File: config.mk
export PLATFORM = ihp-sg13g2
export DESIGN_NAME = tia_audio_synth_flat
export DESIGN_NICKNAME = d
export VERILOG_FILES = /design/src/rtl/tia_audio_synth_if.sv /design/src/rtl/tia_audio_synth.sv /design/src/flat_wrapper.sv
export SDC_FILE = /design/constraint.sdc
export NUM_CORES = 1
export LEC_CHECK = 0
export BUFFER_PORTS_ARGS = -buffer_cell sg13g2_buf_2
export CAP_MARGIN = 20
export CORE_AREA = 22 22 171 174
export DETAILED_ROUTE_END_ITERATION = 10
export DIE_AREA = 0 0 193 196
export PLACE_DENSITY_LB_ADDON = 0.12
export SKIP_LAST_GASP = 1
export SYNTH_ARGS = -nofsm -noshare
export SYNTH_HDL_FRONTEND = slang
export SYNTH_SLANG_ARGS = --single-unit
File: constraint.sdc
create_clock -name clk_i -period 5.15 [get_ports clk_i]
set_clock_uncertainty 0.1 [all_clocks]
set_input_delay 0.2575 -clock clk_i [delete_from_list [all_inputs] [get_ports clk_i]]
set_output_delay 0.2575 -clock clk_i [all_outputs]
set_load 0.02 [all_outputs]
File: src/rtl/tia_audio_synth_if.sv
// Register strobe bus shared with the TIA decoder; AUDC/AUDF/AUDV addresses arrive rebased to 0.
interface tia_audio_synth_if #(
    parameter int ADDR_WIDTH = 4,
    parameter int DATA_WIDTH = 8
);
    logic                  stb_i;
    logic                  we_i;
    logic [ADDR_WIDTH-1:0] adr_i;
    logic [DATA_WIDTH-1:0] dat_i;
    logic [DATA_WIDTH-1:0] dat_o;

    // stb_i is the valid for we_i/adr_i/dat_i and is always accepted (no ready);
    // a read returns its data in dat_o on the following cycle, which then holds.
    modport master (output stb_i, we_i, adr_i, dat_i, input dat_o);
    modport slave  (input stb_i, we_i, adr_i, dat_i, output dat_o);
endinterface

File: src/rtl/tia_audio_synth.sv
// NUM_CH TIA-style audio channels: AUDC waveform modes over poly4/5/9 LFSRs and divide
// chains, AUDF frequency division, AUDV volume, PCM mix and per-channel sigma-delta bits.
module tia_audio_synth #(
    parameter int NUM_CH     = 2,
    parameter int CLK_DIV    = 114,
    parameter int ADDR_WIDTH = 4,
    parameter int DATA_WIDTH = 8,
    parameter int MIX_W      = 4 + $clog2(NUM_CH)
) (
    input  logic                    clk_i,
    input  logic                    rst_i,
    input  logic                    enable_i,
    tia_audio_synth_if.slave        bus,
    output logic [4*NUM_CH-1:0]     level_o,
    output logic [MIX_W-1:0]        mix_o,
    output logic [NUM_CH-1:0]       pdm_o
);
    localparam int PW = (CLK_DIV > 1) ? $clog2(CLK_DIV) : 1;

    logic [PW-1:0]         presc_q, presc_d;
    logic                  tick;
    logic [DATA_WIDTH-1:0] dat_q, dat_d;
    logic [MIX_W-1:0]      mix_q, mix_d;
    logic [NUM_CH-1:0]     pdm_q, pdm_d;
    logic [NUM_CH-1:0]     cclk;

    logic [3:0] audc_q [NUM_CH];
    logic [3:0] audc_d [NUM_CH];
    logic [4:0] audf_q [NUM_CH];
    logic [4:0] audf_d [NUM_CH];
    logic [3:0] audv_q [NUM_CH];
    logic [3:0] audv_d [NUM_CH];
    logic [4:0] fcnt_q [NUM_CH];
    logic [4:0] fcnt_d [NUM_CH];
    logic [3:0] p4_q   [NUM_CH];
    logic [3:0] p4_d   [NUM_CH];
    logic [4:0] p5_q   [NUM_CH];
    logic [4:0] p5_d   [NUM_CH];
    logic [8:0] p9_q   [NUM_CH];
    logic [8:0] p9_d   [NUM_CH];
    logic [4:0] div_q  [NUM_CH];
    logic [4:0] div_d  [NUM_CH];
    logic [1:0] d3_q   [NUM_CH];
    logic [1:0] d3_d   [NUM_CH];
    logic       out_q  [NUM_CH];
    logic       out_d  [NUM_CH];
    logic [3:0] lvl_q  [NUM_CH];
    logic [3:0] lvl_d  [NUM_CH];
    logic [3:0] acc_q  [NUM_CH];
    logic [3:0] acc_d  [NUM_CH];
    logic [4:0] acc_sum[NUM_CH];

    logic unused_dat;
    assign unused_dat = ^bus.dat_i[DATA_WIDTH-1:5];

    function automatic logic [3:0] step4(input logic [3:0] p);
        return {p[2:0], p[3] ^ p[2]};
    endfunction

    function automatic logic [4:0] step5(input logic [4:0] p);
        return {p[3:0], p[4] ^ p[2]};
    endfunction

    function automatic logic [8:0] step9(input logic [8:0] p);
        return {p[7:0], p[8] ^ p[4]};
    endfunction

    function automatic logic [4:0] div31(input logic [4:0] d);
        return (d >= 5'd30) ? 5'd0 : d + 5'd1;
    endfunction

    function automatic logic [1:0] div3(input logic [1:0] d);
        return (d >= 2'd2) ? 2'd0 : d + 2'd1;
    endfunction

    always_comb begin
        tick    = enable_i && (presc_q == PW'(CLK_DIV - 1));
        presc_d = presc_q;
        if (enable_i) presc_d = tick ? '0 : presc_q + 1'b1;
    end

    // Register file: address = sel*NUM_CH + ch; unmatched addresses fall through and read 0.
    always_comb begin
        dat_d = dat_q;
        if (bus.stb_i && !bus.we_i) dat_d = '0;
        for (int c = 0; c < NUM_CH; c++) begin
            audc_d[c] = audc_q[c];
            audf_d[c] = audf_q[c];
            audv_d[c] = audv_q[c];
            if (bus.stb_i && int'(bus.adr_i) == c) begin
                if (bus.we_i) audc_d[c] = bus.dat_i[3:0];
                else          dat_d     = DATA_WIDTH'(audc_q[c]);
            end
            if (bus.stb_i && int'(bus.adr_i) == NUM_CH + c) begin
                if (bus.we_i) audf_d[c] = bus.dat_i[4:0];
                else          dat_d     = DATA_WIDTH'(audf_q[c]);
            end
            if (bus.stb_i && int'(bus.adr_i) == 2*NUM_CH + c) begin
                if (bus.we_i) audv_d[c] = bus.dat_i[3:0];
                else          dat_d     = DATA_WIDTH'(audv_q[c]);
            end
        end
    end

    always_comb begin
        pdm_d = '0;
        mix_d = '0;
        cclk  = '0;
        for (int c = 0; c < NUM_CH; c++) begin
            fcnt_d[c] = fcnt_q[c];
            p4_d[c]   = p4_q[c];
            p5_d[c]   = p5_q[c];
            p9_d[c]   = p9_q[c];
            div_d[c]  = div_q[c];
            d3_d[c]   = d3_q[c];
            out_d[c]  = out_q[c];
            // >= rather than == so a lowered AUDF wraps on the very next tick.
            cclk[c] = tick && (fcnt_q[c] >= audf_q[c]);
            if (tick) fcnt_d[c] = cclk[c] ? 5'd0 : fcnt_q[c] + 5'd1;
            if (cclk[c]) begin
                case (audc_q[c])
                    4'd0, 4'd11: out_d[c] = 1'b1;
                    4'd1: begin
                        p4_d[c]  = step4(p4_q[c]);
                        out_d[c] = p4_d[c][3];
                    end
                    4'd2: begin
                        if (div_q[c] >= 5'd14) begin
                            div_d[c] = 5'd0;
                            p4_d[c]  = step4(p4_q[c]);
                        end else begin
                            div_d[c] = div_q[c] + 5'd1;
                        end
                        out_d[c] = p4_d[c][3];
                    end
                    4'd3: begin
                        p5_d[c] = step5(p5_q[c]);
                        if (p5_d[c][4]) p4_d[c] = step4(p4_q[c]);
                        out_d[c] = p4_d[c][3];
                    end
                    4'd4, 4'd5: out_d[c] = ~out_q[c];
                    4'd6, 4'd10: begin
                        div_d[c] = div31(div_q[c]);
                        out_d[c] = (div_d[c] < 5'd13);
                    end
                    4'd7, 4'd9: begin
                        p5_d[c]  = step5(p5_q[c]);
                        out_d[c] = p5_d[c][4];
                    end
                    4'd8: begin
                        p9_d[c]  = step9(p9_q[c]);
                        out_d[c] = p9_d[c][8];
                    end
                    4'd12, 4'd13: begin
                        d3_d[c] = div3(d3_q[c]);
                        if (d3_q[c] >= 2'd2) out_d[c] = ~out_q[c];
                    end
                    4'd14: begin
                        d3_d[c] = div3(d3_q[c]);
                        if (d3_q[c] >= 2'd2) div_d[c] = div31(div_q[c]);
                        out_d[c] = (div_d[c] < 5'd13);
                    end
                    default: begin
                        p5_d[c] = step5(p5_q[c]);
                        if (p5_d[c][4]) begin
                            d3_d[c] = div3(d3_q[c]);
                            if (d3_q[c] >= 2'd2) out_d[c] = ~out_q[c];
                        end
                    end
                endcase
            end
            lvl_d[c]   = out_d[c] ? audv_q[c] : 4'd0;
            acc_sum[c] = {1'b0, acc_q[c]} + {1'b0, lvl_q[c]};
            acc_d[c]   = acc_sum[c][3:0];
            pdm_d[c]   = acc_sum[c][4];
            mix_d      = mix_d + MIX_W'(lvl_q[c]);
        end
    end

    always_ff @(posedge clk_i or posedge rst_i) begin
        if (rst_i) begin
            presc_q <= '0;
            dat_q   <= '0;
            mix_q   <= '0;
            pdm_q   <= '0;
            for (int c = 0; c < NUM_CH; c++) begin
                audc_q[c] <= '0;
                audf_q[c] <= '0;
                audv_q[c] <= '0;
                fcnt_q[c] <= '0;
                p4_q[c]   <= 4'hF;
                p5_q[c]   <= 5'h1F;
                p9_q[c]   <= 9'h1FF;
                div_q[c]  <= '0;
                d3_q[c]   <= '0;
                out_q[c]  <= 1'b0;
                lvl_q[c]  <= '0;
                acc_q[c]  <= '0;
            end
        end else begin
            presc_q <= presc_d;
            dat_q   <= dat_d;
            mix_q   <= mix_d;
            pdm_q   <= pdm_d;
            audc_q  <= audc_d;
            audf_q  <= audf_d;
            audv_q  <= audv_d;
            fcnt_q  <= fcnt_d;
            p4_q    <= p4_d;
            p5_q    <= p5_d;
            p9_q    <= p9_d;
            div_q   <= div_d;
            d3_q    <= d3_d;
            out_q   <= out_d;
            lvl_q   <= lvl_d;
            acc_q   <= acc_d;
        end
    end

    for (genvar g = 0; g < NUM_CH; g++) begin : g_level
        assign level_o[4*g +: 4] = lvl_q[g];
    end

    assign bus.dat_o = dat_q;
    assign mix_o     = mix_q;
    assign pdm_o     = pdm_q;
endmodule

File: src/flat_wrapper.sv
// flat-port wrapper written by rule: the top's interface ports become plain ports
module tia_audio_synth_flat 
#(
    parameter int NUM_CH     = 2,
    parameter int CLK_DIV    = 114,
    parameter int ADDR_WIDTH = 4,
    parameter int DATA_WIDTH = 8,
    parameter int MIX_W      = 4 + $clog2(NUM_CH)
)
  (clk_i, rst_i, enable_i, level_o, mix_o, pdm_o, bus_stb_i, bus_we_i, bus_adr_i, bus_dat_i, bus_dat_o);
  tia_audio_synth_if #(.ADDR_WIDTH(ADDR_WIDTH), .DATA_WIDTH(DATA_WIDTH)) bus_i ();
  input  logic clk_i;
  input  logic rst_i;
  input  logic enable_i;
  output logic [4*NUM_CH-1:0] level_o;
  output logic [MIX_W-1:0] mix_o;
  output logic [NUM_CH-1:0] pdm_o;
  input wire logic [$bits(bus_i.stb_i)-1:0] bus_stb_i;
  input wire logic [$bits(bus_i.we_i)-1:0] bus_we_i;
  input wire logic [$bits(bus_i.adr_i)-1:0] bus_adr_i;
  input wire logic [$bits(bus_i.dat_i)-1:0] bus_dat_i;
  output wire logic [$bits(bus_i.dat_o)-1:0] bus_dat_o;
  assign bus_i.stb_i = bus_stb_i;
  assign bus_i.we_i = bus_we_i;
  assign bus_i.adr_i = bus_adr_i;
  assign bus_i.dat_i = bus_dat_i;
  assign bus_dat_o = bus_i.dat_o;
  tia_audio_synth #(.NUM_CH(NUM_CH), .CLK_DIV(CLK_DIV), .ADDR_WIDTH(ADDR_WIDTH), .DATA_WIDTH(DATA_WIDTH), .MIX_W(MIX_W)) u_core (.clk_i(clk_i), .rst_i(rst_i), .enable_i(enable_i), .bus(bus_i), .level_o(level_o), .mix_o(mix_o), .pdm_o(pdm_o));
endmodule
==> summary.log <==
INFO  run_status     outcome=finished, violations left
INFO  run_status     failed_checks=max-fanout violations
INFO  worst_setup_path worst-path-stages=10
INFO  route          ant_nets=0
INFO  sta            slew-limit-headroom=0.797
INFO  floorplanning  floorplan.tapcells=0
INFO  logic_synthesis mappedNetlistNets=696
INFO  worst_setup_path crit_path_end_kind=flip-flop
INFO  grt            grt_overflow=0
INFO  floorplanning  floorplan.die_area=0.0378mm^2
INFO  floorplanning  floorplan.die.width=193um
INFO  sta            final_min_period_over_clock_period=0.450
INFO  route          wirelength=20300um
INFO  worst_setup_path critPathMaxFanout=8
INFO  logic_synthesis yosysWarnings=1
INFO  floorplanning  core_area=0.0225mm^2
INFO  sta            unrepaired_setup_endpoints_after_global_routing=false
INFO  logic_synthesis synthDominantAreaCellType=dfrbpq_1
INFO  logic_synthesis synth_area_leaders=dfrbpq_1 (52%), mux2_1 (10%), xnor2_1 (3.4%), o21ai_1 (3.3%), nand2_1 (3.0%)
INFO  route          detailroute.via_count=5051
INFO  sta            tightest_slew=508ps
INFO  logic_synthesis post_synth_num_cell_types=31
INFO  place          routabilityCongestion=0.503
INFO  worst_setup_path timing.reg2reg.setup_slack=2930ps
INFO  worst_setup_path critPathArrivalTime=2460ps
INFO  logic_synthesis instance_count_of_the_mapped_netlist=679
INFO  floorplanning  initial_utilization=0.533
INFO  route          detailedRoute.firstIterationViolations=198
INFO  grt            global_route_usage_over_all_layers=0.0739
INFO  worst_setup_path setup.worst_path.class=input port to flip-flop
INFO  flow_run       timing.max_cap.violations=0
INFO  logic_synthesis avgSynthCellArea=17.6um^2
INFO  cells_and_area final_util=0.612
INFO  worst_setup_path start_kind=input port
INFO  clock_network  postCtsSetupBuffers=0
INFO  clock_network  clock_network_latency_to_the_later_pin_of_the_worst_skew_pair=370ps
INFO  power_and_ir_drop leakagePower=642nW
INFO  clock_network  htree_num_levels=5
INFO  place          dpl.hpwl=14800um
INFO  cells_and_area num-fill-cells=1120
INFO  sta            setup-tns-final=0ps
INFO  place          detailedPlace.worstSlack=2800ps
INFO  sta            post-route-min-period=2320ps
INFO  worst_setup_path worst_path_max_delay_cell=dlygate4sd3_1
INFO  power_and_ir_drop power.density_cell_area=224mW/mm^2
INFO  worst_setup_path critical-path-top-delay-family=simple AND/OR/NAND/NOR gates
INFO  hold_path      holdPathStages=3
INFO  worst_setup_path critical_path_required=5300ps
INFO  sta            fanout_violations=1
INFO  logic_synthesis syn_area=0.0120mm^2
INFO  floorplanning  ioPinCount=40
INFO  grt            grt_first_pass_wirelength=32600um
INFO  cells_and_area antenna-diode-count=0
INFO  cells_and_area final_nets=774
INFO  sta            max_slew_violation_count=0
INFO  route          drt_drc_violations_left=0
INFO  sta            worst_slack=2830ps
INFO  worst_setup_path timing.critical_path.cells=dlygate4sd3_1 -> buf_2 -> nand2_1 -> nor4_2 -> buf_1 -> nand3_1 -> or2_1 -> nor3_2 -> buf_1 -> mux2_1
INFO  grt            antenna_found_initial=0
INFO  sta            report.final.setup_viol=0
INFO  cells_and_area final_layout_size_suffix_gt1_frac=0.123
INFO  route          detailedRoute.firstPassIterationCount=4
INFO  sta            maximum_clock_frequency=0.432GHz
INFO  clock_network  number_of_buffers_added_by_the_clock_tree_synthesis_step=49
INFO  worst_setup_path worst_path_largest_cell_delay=350ps
INFO  floorplanning  fp-row-count=40
INFO  clock_network  numClockSinks=126
INFO  clock_network  clock-root-buffer=buf_8
INFO  logic_synthesis synth_seq_area_share=0.515
INFO  logic_synthesis yosys_register_bits=126
INFO  place          io_buffers=36
INFO  cells_and_area flow.area_growth_from_synthesis=14.8%
INFO  clock_network  tritoncts=built
INFO  floorplanning  chipHeight=196um
INFO  worst_setup_path depth_of_the_worst_register_to_register_path=8
INFO  worst_setup_path cp_common_cell=buf_1
INFO  clock_network  clk_path_buf_depth=3
INFO  route          wl_per_cell=26.8um
INFO  power_and_ir_drop power.ir.vdd_worst=2.43mV
INFO  hold_path      min_path_type=input port to flip-flop
INFO  logic_synthesis synth_largest_type_area_fraction=0.515
INFO  grt            maximum_number_of_pins_on_one_net_before_global_route_repair=17
INFO  grt            first_global_vias=5149
INFO  worst_setup_path worstPathBufferInverterCount=4
INFO  sta            timing_hold_violations_final=0
INFO  clock_network  clk_pin_slew=20ps
INFO  route          avgViaCountPerCell=6.67
-- registers in the layout, summed over array words and instances, names as in the netlist --
register / count
u_core.out_q: 2
u_core.pdm_o: 2
u_core.presc_q: 7
u_core.div_q: 10
u_core.acc_q: 8
u_core.bus.dat_o: 8
u_core.audc_q: 8
u_core.fcnt_q: 10
u_core.d3_q: 4
u_core.p4_q: 8
u_core.audf_q: 10
u_core.p5_q: 10
u_core.level_o: 8
u_core.p9_q: 18
u_core.audv_q: 8
u_core.mix_o: 5
-- placed cells by master (no fill, tap or decap), types with 16 or more instances in the layout --
master	instances
buf_8	33
dfrbpq_1	126
nand3_1	22
nor3_1	28
mux2_1	68
xnor2_1	28
buf_1	36
nand2_1	49
nor2_1	49
buf_2	36
inv_1	33
nand2b_1	24
buf_16	16
a21oi_1	30
o21ai_1	43
-- layout make-up --
cell class                      count  area, um^2  share of cell area
Clock buffer                       49        1500               0.109
Clock inverter                      2        10.9            0.000791
Timing Repair Buffer               74         621              0.0451
Sequential cell                   126        6170               0.449
Inverter                           31         169              0.0123
Multi-Input combinational cell    475        5280               0.384
-- worst min-delay path: stages --
cell and delay [ps]:
buf_2 100, nand2_1 50, o21ai_1 40
-- worst paths after layout --
kind	from	end
setup / recovery	enable_i	u_core.p9_q[8]$_DFFE_PP1P_
hold / removal	bus_dat_i[3]	u_core.audf_q[8]$_DFFE_PP0P_
setup reg to reg	u_core.presc_q[3]$_DFFE_PP0P_	u_core.p9_q[8]$_DFFE_PP1P_
hold reg to reg	u_core.bus.dat_o[7]$_DFF_PP0_	u_core.bus.dat_o[7]$_DFF_PP0_
max in group asynchronous	rst_i	u_core.mix_o[0]$_DFF_PP0_
min in group asynchronous	rst_i	u_core.div_q[9]$_DFFE_PP0P_
-- kinds of logic (layout without fill, tap and decap cells) --
kind of cell	after synthesis	after routing	share of synthesized area
compound gates	106	106	0.0908
xor+xnor	43	43	0.0521
buf+inv	78	156	0.0441
flops	126	126	0.515
mux	68	68	0.103
simple gates	258	258	0.195
-- cell usage after synthesis, drive strengths merged --
library cell,instances
dfrbpq,126
mux2,68
nor2,51
nand2,49
buf,47
o21ai,43
nor3,32
inv,31
a21oi,30
xnor2,28
nand2b,24
nand3,22
or2,15
xor2,15
a221oi,14
and2,14
nor2b,14
nor4,12
a22oi,10
a21o,9
and3,6
or4,6
nand4,5
nand3b,4
and4,2
or3,2
-- layer usage --
metal,up-vias,GRT usage,wire (um)
Metal5,-,0,0
Metal4,0,0,464
Metal3,114,0.123,9590
Metal2,2345,0.178,10200
Metal1,2592,-,-
-- what timing repair did --
item / in CTS / in global routing
resized for setup: 0 / 0
setup endpoints to repair: 0 / 0
hold endpoints to repair: 3 / 0
hold buffers: 2 / 0
-- power breakdown --
group,switching [mW],internal [mW]
combinational,0.151,0.124
sequential,0.0671,1.46
clock,0.366,0.920
-- per-stage QoR --
| stage | area, um^2 | power (mW) | cells | hold slack (ps) |
|---|---|---|---|---|
| after floorplan | 12000 | 1.73 | 679 | 159 |
| after global placement | 12200 | 1.80 | 704 | 165 |
| after detailed placement | 12200 | 1.81 | 704 | 169 |
| after CTS | 13800 | 3.10 | 757 | 14.4 |
| after global routing | 13800 | 3.19 | 757 | 10.1 |
| final | 13800 | 3.09 | 757 | 20.0 |
(Power assumes the default switching activity.)
